### config.mk
export PLATFORM = ihp-sg13g2
export DESIGN_NAME = oh_pads_seq
export DESIGN_NICKNAME = d
export VERILOG_FILES = /design/src/rtl/oh_pads_seq.sv
export SDC_FILE = /design/constraint.sdc
export NUM_CORES = 1
export LEC_CHECK = 0
export BUFFER_PORTS_ARGS = -buffer_cell sg13g2_buf_2
export CAP_MARGIN = 20
export CORE_ASPECT_RATIO = 0.5
export CORE_MARGIN = 22
export CORE_UTILIZATION = 46
export CTS_CLUSTER_DIAMETER = 40
export DETAILED_ROUTE_END_ITERATION = 7
export MAX_ROUTING_LAYER = Metal4
export PLACE_DENSITY = 0.67
export SYNTH_ARGS = -nofsm -noshare
export SYNTH_HDL_FRONTEND = slang
export SYNTH_SLANG_ARGS = --single-unit
### constraint.sdc
create_clock -name clk -period 1.9 [get_ports clk]
set_clock_uncertainty 0.2 [all_clocks]
set_input_delay 0.285 -clock clk [delete_from_list [all_inputs] [get_ports clk]]
set_output_delay 0.285 -clock clk [all_outputs]
set_load 0.02 [all_outputs]
### src/rtl/oh_pads_seq.sv
// Power-up and configuration sequencer for the sky130 pad ring.
// Sequence: wait for stable supplies, raise the pad enable, load each pad's drive mode, release hold.
module oh_pads_seq #(
    parameter int N    = 4,
    parameter int CFGW = 3,
    parameter int WAIT = 4,
    parameter int STEP = 2,
    parameter int CW   = 8
) (
    input  logic              clk,
    input  logic              reset,
    input  logic              start,
    input  logic              pwr_good,
    input  logic [N*CFGW-1:0] cfg_in,
    output logic              enable_h,
    output logic              hold_n,
    output logic [N*CFGW-1:0] pad_dm,
    output logic              busy,
    output logic              done,
    output logic              fault
);

    // state     | meaning
    // S_IDLE    | after reset, waiting for start
    // S_WAIT_PWR| counting consecutive pwr_good cycles
    // S_ENABLE  | enable_h high, pads held, settling
    // S_LOAD    | writing one pad slice every STEP cycles
    // S_RELEASE | hold released, settling
    // S_DONE    | ring configured; start reconfigures
    // S_FAULT   | supply lost; sticky until start
    typedef enum logic [2:0] {
        S_IDLE, S_WAIT_PWR, S_ENABLE, S_LOAD, S_RELEASE, S_DONE, S_FAULT
    } state_t;

    localparam logic [CW-1:0] WAIT_LAST = CW'(WAIT - 1);
    localparam logic [CW-1:0] STEP_LAST = CW'(STEP - 1);
    localparam logic [CW-1:0] PAD_LAST  = CW'(N - 1);

    state_t              state_q, state_d;
    logic [CW-1:0]       cnt_q, cnt_d;
    logic [CW-1:0]       idx_q, idx_d;
    logic [N*CFGW-1:0]   snap_q, snap_d;
    logic [N*CFGW-1:0]   pad_q, pad_d;
    logic                en_q, en_d;
    logic                hn_q, hn_d;
    logic                busy_q, busy_d;
    logic                done_q, done_d;
    logic                fault_q, fault_d;
    logic                load_en;
    logic [CW-1:0]       load_idx;

    always_comb begin
        state_d  = state_q;
        cnt_d    = cnt_q;
        idx_d    = idx_q;
        snap_d   = snap_q;
        pad_d    = pad_q;
        load_en  = 1'b0;
        load_idx = '0;

        case (state_q)
            S_IDLE: begin
                if (start) begin
                    state_d = S_WAIT_PWR;
                    cnt_d   = '0;
                    snap_d  = cfg_in;
                end
            end
            S_WAIT_PWR: begin
                if (!pwr_good) begin
                    cnt_d = '0;
                end else if (cnt_q == WAIT_LAST) begin
                    state_d = S_ENABLE;
                    cnt_d   = '0;
                end else begin
                    cnt_d = cnt_q + CW'(1);
                end
            end
            S_ENABLE: begin
                if (!pwr_good) begin
                    state_d = S_FAULT;
                end else if (cnt_q == WAIT_LAST) begin
                    state_d  = S_LOAD;
                    cnt_d    = '0;
                    idx_d    = '0;
                    load_en  = 1'b1;
                end else begin
                    cnt_d = cnt_q + CW'(1);
                end
            end
            S_LOAD: begin
                if (!pwr_good) begin
                    state_d = S_FAULT;
                end else if (cnt_q == STEP_LAST) begin
                    cnt_d = '0;
                    if (idx_q == PAD_LAST) begin
                        state_d = S_RELEASE;
                    end else begin
                        idx_d    = idx_q + CW'(1);
                        load_en  = 1'b1;
                        load_idx = idx_q + CW'(1);
                    end
                end else begin
                    cnt_d = cnt_q + CW'(1);
                end
            end
            S_RELEASE: begin
                if (!pwr_good) begin
                    state_d = S_FAULT;
                end else if (cnt_q == WAIT_LAST) begin
                    state_d = S_DONE;
                    cnt_d   = '0;
                end else begin
                    cnt_d = cnt_q + CW'(1);
                end
            end
            S_DONE: begin
                if (!pwr_good) begin
                    state_d = S_FAULT;
                end else if (start) begin
                    // Reconfigure: enable_h is already up, so go straight to LOAD
                    state_d = S_LOAD;
                    snap_d  = cfg_in;
                    cnt_d   = '0;
                    idx_d   = '0;
                    load_en = 1'b1;
                end
            end
            S_FAULT: begin
                if (start) begin
                    state_d = S_WAIT_PWR;
                    cnt_d   = '0;
                    snap_d  = cfg_in;
                end
            end
            default: state_d = S_IDLE;
        endcase

        for (int i = 0; i < N; i++) begin
            if (load_en && load_idx == CW'(i)) begin
                pad_d[i*CFGW +: CFGW] = snap_d[i*CFGW +: CFGW];
            end
        end

        if (state_d == S_FAULT) begin
            pad_d = '0;
            cnt_d = '0;
            idx_d = '0;
        end

        en_d    = state_d inside {S_ENABLE, S_LOAD, S_RELEASE, S_DONE};
        hn_d    = state_d inside {S_RELEASE, S_DONE};
        busy_d  = state_d inside {S_WAIT_PWR, S_ENABLE, S_LOAD, S_RELEASE};
        done_d  = (state_d == S_DONE);
        fault_d = (state_d == S_FAULT);
    end

    always_ff @(posedge clk or posedge reset) begin
        if (reset) begin
            state_q <= S_IDLE;
            cnt_q   <= '0;
            idx_q   <= '0;
            snap_q  <= '0;
            pad_q   <= '0;
            en_q    <= 1'b0;
            hn_q    <= 1'b0;
            busy_q  <= 1'b0;
            done_q  <= 1'b0;
            fault_q <= 1'b0;
        end else begin
            state_q <= state_d;
            cnt_q   <= cnt_d;
            idx_q   <= idx_d;
            snap_q  <= snap_d;
            pad_q   <= pad_d;
            en_q    <= en_d;
            hn_q    <= hn_d;
            busy_q  <= busy_d;
            done_q  <= done_d;
            fault_q <= fault_d;
        end
    end

    assign enable_h = en_q;
    assign hold_n   = hn_q;
    assign pad_dm   = pad_q;
    assign busy     = busy_q;
    assign done     = done_q;
    assign fault    = fault_q;

endmodule

==> results of run 1 <==
[power by group through the flow]
stage	registers, mW	logic, mW	clock network [mW]
final	1.87	1.13	0.586
after global routing	1.89	1.24	0.637
after CTS	1.87	1.08	0.600
after detailed placement	1.88	1.08	0
after global placement	1.88	1.06	0
after floorplan	1.89	0.734	0
[per-stage QoR]
stage	cells	setup WS, ns	hold slack [ns]
after floorplan	268	0.2341	0.08742
after global placement	318	0.08088	0.07814
after detailed placement	318	0.002826	0.08882
after CTS	327	0.002740	0.09764
after global routing	329	-0.05765	0.1092
final	329	0.02067	0.09304
[tightest hold or removal path, cell delays in order (launching register included)]
cell	delay, ns
dfrbpq_1	0.17
nand3_1	0.04
nand2_1	0.05
[metal layers]
| layer | GRT usage, % | vias to the layer above | part of all wire, % |
|---|---|---|---|
| Metal1 | - | 1092 | - |
| Metal2 | 13.50 | 948 | 52 |
| Metal3 | 8.409 | 41 | 46 |
| Metal4 | 0.1345 | 0 | 1.8 |
| Metal5 | - | - | 0 |
[path summary, 6_finish.rpt]
kind,to,cells after the start,slack [ns],startpoint
max in group asynchronous,snap_q[5],4,0.81,reset
setup reg to reg,cnt_q[7],10,0.02,cnt_q[4]
hold / removal,pad_dm[7],2,0.09,pad_dm[7]
setup / recovery,cnt_q[7],10,0.02,cnt_q[4]
hold reg to reg,pad_dm[7],2,0.09,pad_dm[7]
min in group asynchronous,snap_q[3],2,0.29,reset
[state kept, by name, indices dropped and copies added, names as in the netlist, 3 cells and up]
| signal | flops |
|---|---|
| pad_dm | 12 |
| snap_q | 12 |
| cnt_q | 8 |
| state_q | 3 |
| idx_q | 8 |
[layout make-up]
cell class                      instances  share of cell area, %
Sequential cell                        48                  44.84
Clock buffer                            9                  4.048
Inverter                               17                  1.869
Multi-Input combinational cell        194                  39.17
Timing Repair Buffer                   61                  10.07
[kinds of logic after synthesis]
family | Yosys count
simple gates | 120
buf+inv | 26
flops | 48
compound gates | 50
xor+xnor | 3
mux | 21
[what timing repair did]
item                       4_1_cts  5_1_grt
resized for setup                0        4
setup buffers                    0        2
setup endpoints to repair        0       11
[placed cells by master (no fill, tap or decap), types with 5 or more instances in the layout]
cell      count
a21oi_1      14
a22oi_1       5
and2_1       14
buf_1        22
buf_2        38
buf_8        10
dfrbpq_1     48
inv_1        16
mux2_1       21
nand2_1      23
nand2b_1      9
nand3_1      11
nor2_1       15
nor2b_1      11
nor3_1        7
o21ai_1      24
==> metrics.csv, run 1 <==
stage,metric,value,unit
sta,fin_crit_sh,98.91,%
synthesis,synth.area.mux_share,8.367,%
sta,rsz0062_at_grt,true,
global_route,grt_use_total,7.461,%
synthesis,netlist_area,4554,um2
route,antenna_left,0,
power,finalPower,3.586,mW
clock_tree,cts_tree,done,
critical_path,worst-setup-path-type,reg2reg,
cells_and_area,syn_to_final_growth,15.14,%
global_route,grt_max_degree,9,
clock_tree,clock_path_buffers,2,
critical_path,cp-start-kind,register,
route,drc,0,
floorplan,ios,33,
clock_tree,cts-root-buf,buf_8,
power,sw_frac_of_total,27.30,%
synthesis,synth_compound_area_share,10.91,%
clock_tree,ctsHoldBuffers,0,
flow_run,maxCapViolations,0,
sta,relSlewSlack,88.90,%
cells_and_area,drive_gt1_share,17.63,%
clock_tree,clkTransAtPathRegs,0.03,ns
synthesis,synth-xor-area-share,0.9562,%
synthesis,synth_top_flop_cell,dfrbpq_1,
critical_path,critical_path.top_delay_family,simple AND/OR/NAND/NOR gates,
cells_and_area,seq_area,2351,um2
sta,finalHoldViolCount,0,
synthesis,synth_top_area_cell,dfrbpq_1,
route,metal3_length,3699,um
route,vias,2081,
synthesis,syn_nets,284,
power,p_comb_share,31.5,%
route,dr_wl_metal4,148,um
synthesis,yosys_warnings,1,
sta,worst_pin_slew,0.2784,ns
synthesis,synth-seq-cells,48,
route,drtIter0Drc,122,
cells_and_area,diodes,0,
route,vias_per_cell,6.325,
global_route,antenna_found_initial,0,
critical_path,path_buf_inv,2,
place,dp_hpwl,6053,um
clock_tree,clk_latency,0.17,ns
synthesis,yosysSeqAreaShare,51.64,%
synthesis,synth.area.top_cells,"dfrbpq_1 52%, mux2_1 8.4%, o21ai_1 4.8%",
critical_path,setup.worst_path.end_class,register,
cells_and_area,post-route-util,54.98,%
critical_path,cpMaxStageDelayCell,or4_1,
power,pwr-share-seq,52.1,%
synthesis,synth_comb_area_leader,simple AND/OR/NAND/NOR gates,
cells_and_area,fillCellCount,536,
sta,max_freq,532.1,MHz
place,io_buffers,32,
floorplan,rows,18,
global_route,grt_pass1_vias,2120,
sta,period_minus_slack,1.879,ns
global_route,grt_first_pass_wirelength,12740,um
critical_path,cp.required,1.74,ns
critical_path,path_cells,or4_1 > nor4_2 > a21o_2 > nand2_2 > nand2_2 > inv_4 > nor2_2 > buf_8 > nand3_1 > a22oi_1,
power,ir_worst_vdd,8.159,mV
synthesis,syn_inst,268,
synthesis,syn_area_per_cell,16.99,um2
floorplan,initial_core_util,47.75,%
global_route,grt.overflow.total,0,
floorplan,num_tap_cells,0,
route,wl_per_cell,24.38,um
synthesis,yosysMostFrequentCell,dfrbpq_1,
critical_path,slowest_delay,0.29,ns
sta,drv_fanout,0,
clock_tree,cts_buffers,9,
power,p_switching,0.9789,mW
floorplan,die_area,21120,um2
sta,slew_viol_final,0,
clock_tree,htree_levels,3,
floorplan,die_h,114.4,um
clock_tree,cts.sinks,48,
power,power_density,683.9,nW/um2
min_path,hold_class,reg2reg,
cells_and_area,fin_area,5244,um2
synthesis,synth-simple-area-share,24.46,%
route,wl_metal2,4171,um
route,finalWirelength,8020,um
power,p_clk_share,16.3,%
power,p_leak,295.9,nW
synthesis,ys_types,32,
cells_and_area,multiInputGateArea,2054,um2
critical_path,worstPathArrival,1.72,ns
synthesis,synth_common_cells,"48 x dfrbpq_1, 24 x o21ai_1, 23 x nand2_1, 21 x mux2_1, 16 x inv_1",
sta,fin_setup_tns,0,ns
route,drtPass1Iterations,4,
place,place_congestion,0.5914,
power,p_int,2.607,mW
cells_and_area,final_nets,347,
place,placed_cell_area,4982,um2
synthesis,synth_top_cell_area_share,51.64,%
outcome,status,"complete, no violations",
critical_path,crit_top_cell,nand2_2,
floorplan,die_width,184.7,um
sta,finalSetupViolations,0,
floorplan,core_area,9536,um2
critical_path,crit_path_max_fanout,8,
Note: power is estimated with default switching activity, not from simulation.
==> run 2: changes to the inputs <==
- BUFFER_PORTS_ARGS: -buffer_cell sg13g2_buf_2 -> -buffer_cell sg13g2_buf_4
==> metrics.csv, run 2 (same netlist as run 1, synthesis figures left out) <==
stage,metric,value,unit
clock_tree,clk_latency,0.17,ns
place,place_congestion,0.5925,
sta,relSlewSlack,90.54,%
critical_path,crit_top_cell,or4_1,
sta,finalSetupViolations,0,
critical_path,reg2reg_depth,7,
global_route,use_metal3,8.919,%
clock_tree,cts-root-buf,buf_8,
clock_tree,cts_buffers,9,
min_path,hold_end,pad_dm[6],
clock_tree,clkTransAtPathRegs,0.03,ns
clock_tree,cts.sinks,48,
floorplan,core_area,9536,um2
power,sw_frac_of_total,27.53,%
global_route,grt_max_degree,9,
critical_path,critical_path.top_delay_family,simple AND/OR/NAND/NOR gates,
critical_path,cp.required,1.76,ns
sta,rsz0062_at_grt,false,
sta,period_minus_slack,1.777,ns
sta,holdWs,0.1005,ns
cells_and_area,final_common_cell,dfrbpq_1,
sta,max_freq,562.9,MHz
power,pwr-share-seq,51.6,%
global_route,grt.overflow.total,0,
min_path,hold_class,reg2reg,
clock_tree,ctsHoldBuffers,0,
power,p_int,2.633,mW
critical_path,path_buf_inv,0,
cells_and_area,fillCellCount,516,
global_route,antenna_found_initial,0,
global_route,grt_use_total,8.148,%
sta,slew_viol_final,0,
flow_run,maxCapViolations,0,
sta,worst_pin_slew,0.2372,ns
min_path,hold_start,pad_dm[6],
power,power_density,669.5,nW/um2
route,antenna_left,0,
power,p_clk_share,16.3,%
critical_path,rr_startpoint,cnt_q[4],
place,dp_hpwl,6568,um
sta,fin_ws,0.1233,ns
floorplan,initial_core_util,47.75,%
cells_and_area,seq_area,2351,um2
route,drtPass1Iterations,4,
cells_and_area,syn_to_final_growth,19.16,%
global_route,grt_pass1_vias,2191,
place,dp_slack,0.008341,ns
cells_and_area,diodes,0,
critical_path,setup.worst_path.end_class,register,
floorplan,die_width,184.7,um
global_route,grt_first_pass_wirelength,14040,um
critical_path,crit_path_max_fanout,5,
critical_path,cpMaxStageDelayCell,or4_1,
clock_tree,cts_tree,done,
global_route,gr-max-usage-layer,Metal2,
power,p_leak,290.2,nW
route,vias_per_cell,6.358,
min_path,worstHoldPathCells,2,
floorplan,num_tap_cells,0,
power,p_comb_share,32.1,%
sta,drv_fanout,0,
floorplan,ios,33,
sta,fin_setup_tns,0,ns
critical_path,ff2ff_setup_slack,0.12,ns
floorplan,die_h,114.4,um
critical_path,worstPathArrival,1.63,ns
cells_and_area,stdcell_count,330,
global_route,use_metal4,0.08969,%
power,finalPower,3.633,mW
route,finalWirelength,8557,um
cells_and_area,fin_area,5427,um2
place,io_buffers,32,
power,p_switching,1.000,mW
global_route,grtUsagemetal2,15.16,%
critical_path,path_cells,or4_1 > or4_1 > nor4_1 > a21o_1 > a221oi_1 > nor3_2 > mux2_1,
route,drc,0,
cells_and_area,multiInputGateArea,2045,um2
route,wl_per_cell,25.93,um
critical_path,cp-start-kind,register,
cells_and_area,drive_gt1_share,16.97,%
cells_and_area,mostFrequentLayoutCells,"48 x dfrbpq_1, 32 x buf_4, 25 x buf_1, 24 x o21ai_1, 23 x nand2_1",
cells_and_area,final_nets,348,
clock_tree,htree_levels,3,
critical_path,reg2reg_to,pad_dm[2],
floorplan,rows,18,
place,placedCellCount,319,
route,vias,2098,
critical_path,slowest_delay,0.27,ns
cells_and_area,post-route-util,56.91,%
sta,finalHoldViolCount,0,
power,ir_worst_vdd,5.839,mV
floorplan,die_area,21120,um2
sta,fin_crit_sh,93.51,%
route,drtIter0Drc,83,
clock_tree,clock_path_buffers,2,
outcome,status,"complete, no violations",
place,placed_cell_area,5189,um2
critical_path,worst-setup-path-type,reg2reg,
run 2: worst max path at each step:
stage,endpoint,cells past startpoint,startpoint
final,pad_dm[2],7,cnt_q[4]
after global routing,idx_q[5],8,state_q[0]
after detailed placement,pad_dm[1],7,cnt_q[4]
after CTS,pad_dm[2],7,cnt_q[4]
after global placement,pad_dm[1],8,cnt_q[4]
after floorplan,cnt_q[3],9,cnt_q[7]
run 2: final cells by class:
cell class	instances	share of cell area, %
sequential	48	43.33
multi-input combinational	194	37.68
timing repair buffer	62	13.27
clock buffer	9	3.912
inverter	17	1.805
run 2: power groups by stage:
stage	Combinational, mW	Sequential [mW]	Clock [mW]
floorplan	0.734	1.89	0
global placement	1.11	1.88	0
detailed placement	1.14	1.89	0
CTS	1.15	1.88	0.607
global route	1.29	1.90	0.640
finish	1.17	1.87	0.593
run 2: tightest hold or removal path: stages (launching register included):
cell and delay [ns]:
dfrbpq_1 0.18, nand3_1 0.04, nand2_1 0.05
run 2: routing by layer:
layer | vias to the layer above | wire length (um)
Metal5 | - | 0
Metal4 | 0 | 286
Metal3 | 56 | 3704
Metal2 | 946 | 4566
Metal1 | 1096 | -
run 2: timing repair:
action,in CTS,in global routing
setup buffers,0,2
endpoints found under the setup margin,0,11
resized for setup,0,3
==> run 3: changes to the inputs <==
- ABC_AREA: not set -> 1
==> metrics.csv, run 3 <==
stage,metric,value,unit
critical_path,crit_path_max_fanout,8,
synthesis,ys_types,26,
synthesis,syn_nets,331,
clock_tree,clkTransAtPathRegs,0.03,ns
critical_path,rr_startpoint,state_q[2],
cells_and_area,mostFrequentLayoutCells,"83 x nand2_1, 48 x dfrbpq_1, 36 x buf_4, 32 x nand3_1, 30 x nor2_1",
clock_tree,cts.sinks,48,
route,metal3_length,4113,um
flow_run,maxCapViolations,0,
route,drtIter0Drc,104,
sta,fin_setup_tns,0,ns
clock_tree,cts_tree,done,
critical_path,ff2ff_setup_slack,0.15,ns
clock_tree,cts_buffers,9,
global_route,grt_first_pass_wirelength,14380,um
global_route,gr-max-usage-layer,Metal2,
critical_path,reg2reg_depth,10,
global_route,antenna_found_initial,0,
floorplan,initial_core_util,48.56,%
floorplan,die_h,115.6,um
synthesis,netlist_area,4710,um2
synthesis,synth.area.mux_share,4.623,%
route,drc,0,
min_path,hold_class,reg2reg,
synthesis,yosysSeqAreaShare,49.92,%
synthesis,yosys_warnings,1,
synthesis,synth-xor-area-share,0.6163,%
cells_and_area,drive_gt1_share,18.59,%
global_route,grt.overflow.total,0,
sta,relSlewSlack,89.79,%
cells_and_area,final_common_cell,nand2_1,
synthesis,synth_comb_area_leader,simple AND/OR/NAND/NOR gates,
global_route,use_metal4,0.1020,%
cells_and_area,diodes,0,
critical_path,crit_end,pad_dm[10],
clock_tree,clk_latency,0.17,ns
power,ir_worst_vdd,5.974,mV
floorplan,rows,18,
sta,finalHoldViolCount,0,
place,dp_hpwl,6640,um
sta,holdWs,0.09367,ns
synthesis,synth_top_area_cell,dfrbpq_1,
sta,period_minus_slack,1.746,ns
critical_path,cp.required,1.75,ns
cells_and_area,final_nets,400,
synthesis,yosysMostFrequentCell,nand2_1,
clock_tree,htree_levels,3,
sta,fin_ws,0.1541,ns
sta,max_freq,572.8,MHz
route,finalWirelength,8400,um
power,power_density,656.2,nW/um2
synthesis,syn_inst,315,
synthesis,synth-simple-area-share,34.98,%
synthesis,syn_area_per_cell,14.95,um2
floorplan,core_area,9700,um2
global_route,grt_pass1_vias,2424,
route,vias_per_cell,5.880,
sta,worst_pin_slew,0.2560,ns
cells_and_area,syn_to_final_growth,18.07,%
floorplan,num_tap_cells,0,
sta,rsz0062_at_grt,false,
power,p_leak,288.3,nW
sta,fin_crit_sh,91.89,%
synthesis,synth_top_cell_area_share,49.92,%
route,wl_metal2,4119,um
global_route,grtUsagemetal2,12.75,%
place,dp_slack,0.01081,ns
floorplan,die_area,21620,um2
place,io_buffers,32,
synthesis,synth-seq-cells,48,
cells_and_area,fillCellCount,543,
floorplan,ios,33,
clock_tree,cts-root-buf,buf_8,
sta,drv_fanout,0,
sta,finalSetupViolations,0,
outcome,status,"complete, no violations",
critical_path,worstPathArrival,1.60,ns
floorplan,die_width,187.1,um
route,dr_wl_metal4,167,um
critical_path,setup.worst_path.end_class,register,
route,drtPass1Iterations,4,
critical_path,critPathLaunch,state_q[2],
clock_tree,clock_path_buffers,2,
global_route,grt_max_degree,9,
critical_path,reg2reg_to,pad_dm[10],
critical_path,cp-start-kind,register,
route,vias,2246,
synthesis,synth_compound_area_share,4.082,%
synthesis,synth.area.top_cells,"dfrbpq_1 50%, nand2_1 13%, nand3_1 6.2%",
global_route,grt_use_total,7.786,%
sta,slew_viol_final,0,
route,antenna_left,0,
synthesis,synth_top_flop_cell,dfrbpq_1,
synthesis,synth_common_cells,"83 x nand2_1, 48 x dfrbpq_1, 32 x nand3_1, 30 x nor2_1, 23 x inv_1",
place,place_congestion,0.6772,
critical_path,worst-setup-path-type,reg2reg,
clock_tree,ctsHoldBuffers,0,
route,wl_per_cell,21.99,um
global_route,use_metal3,9.959,%
[run 3: report_power, final]
group	total, mW	internal (mW)	switching [mW]
logic	1.21	0.501	0.710
clock network	0.586	0.348	0.238
registers	1.85	1.77	0.0818
[run 3: critical path, stage by stage (launching register included)]
cell and delay (ns):
dfrbpq_1 0.21, buf_1 0.15, nand3_1 0.20, inv_1 0.08, nand2_1 0.06, nand2_1 0.06, nand2_1 0.19, buf_4 0.17
mux2_1 0.15, nand3_1 0.09, nand2_1 0.05
[run 3: cell families (layout without fill, tap and decap cells)]
family          after synthesis  after routing
simple gates                196            196
flops                        48             48
buf+inv                      36            103
compound gates               21             21
mux                          12             12
xor+xnor                      2              2
[run 3: what timing repair did]
action | CTS | global route
setup endpoints to repair | 0 | 28
setup buffers | 0 | 5
hold endpoints to repair | 0 | 0
gates resized for setup | 0 | 1
[run 3: area by class of cell]
| type | instances | area (um2) | area share, % |
|---|---|---|---|
| Sequential cell | 48 | 2351 | 42.28 |
| Inverter | 30 | 179.6 | 3.230 |
| Timing Repair Buffer | 64 | 731.2 | 13.15 |
| Multi-Input combinational cell | 231 | 2087 | 37.52 |
| Clock buffer | 9 | 212.3 | 3.817 |
[run 3: per-stage QoR]
step	util, %	cells	cell area (um2)	power [mW]
5_1_grt	57.33	382	5561	3.862
6_report	57.33	382	5561	3.649
3_3_place_gp	54.60	368	5296	3.033
2_1_floorplan	-	315	4710	2.702
4_1_cts	56.79	377	5509	3.643
3_5_place_dp	54.60	368	5296	3.042
[run 3: how the worst min path moves through the flow]
stage	from	depth (start not counted)	end
after floorplan	idx_q[5]	2	idx_q[5]
after global placement	pad_dm[2]	2	pad_dm[2]
after detailed placement	pad_dm[7]	2	pad_dm[7]
after CTS	pad_dm[9]	2	pad_dm[9]
after global routing	cfg_in[0]	2	snap_q[0]
final	pad_dm[9]	2	pad_dm[9]
[run 3: metal layers]
metal   share of wire (%)  up-vias
Metal5                  0        -
Metal4                2.0        0
Metal2                 49     1013
Metal3                 49       33
Metal1                  -     1200
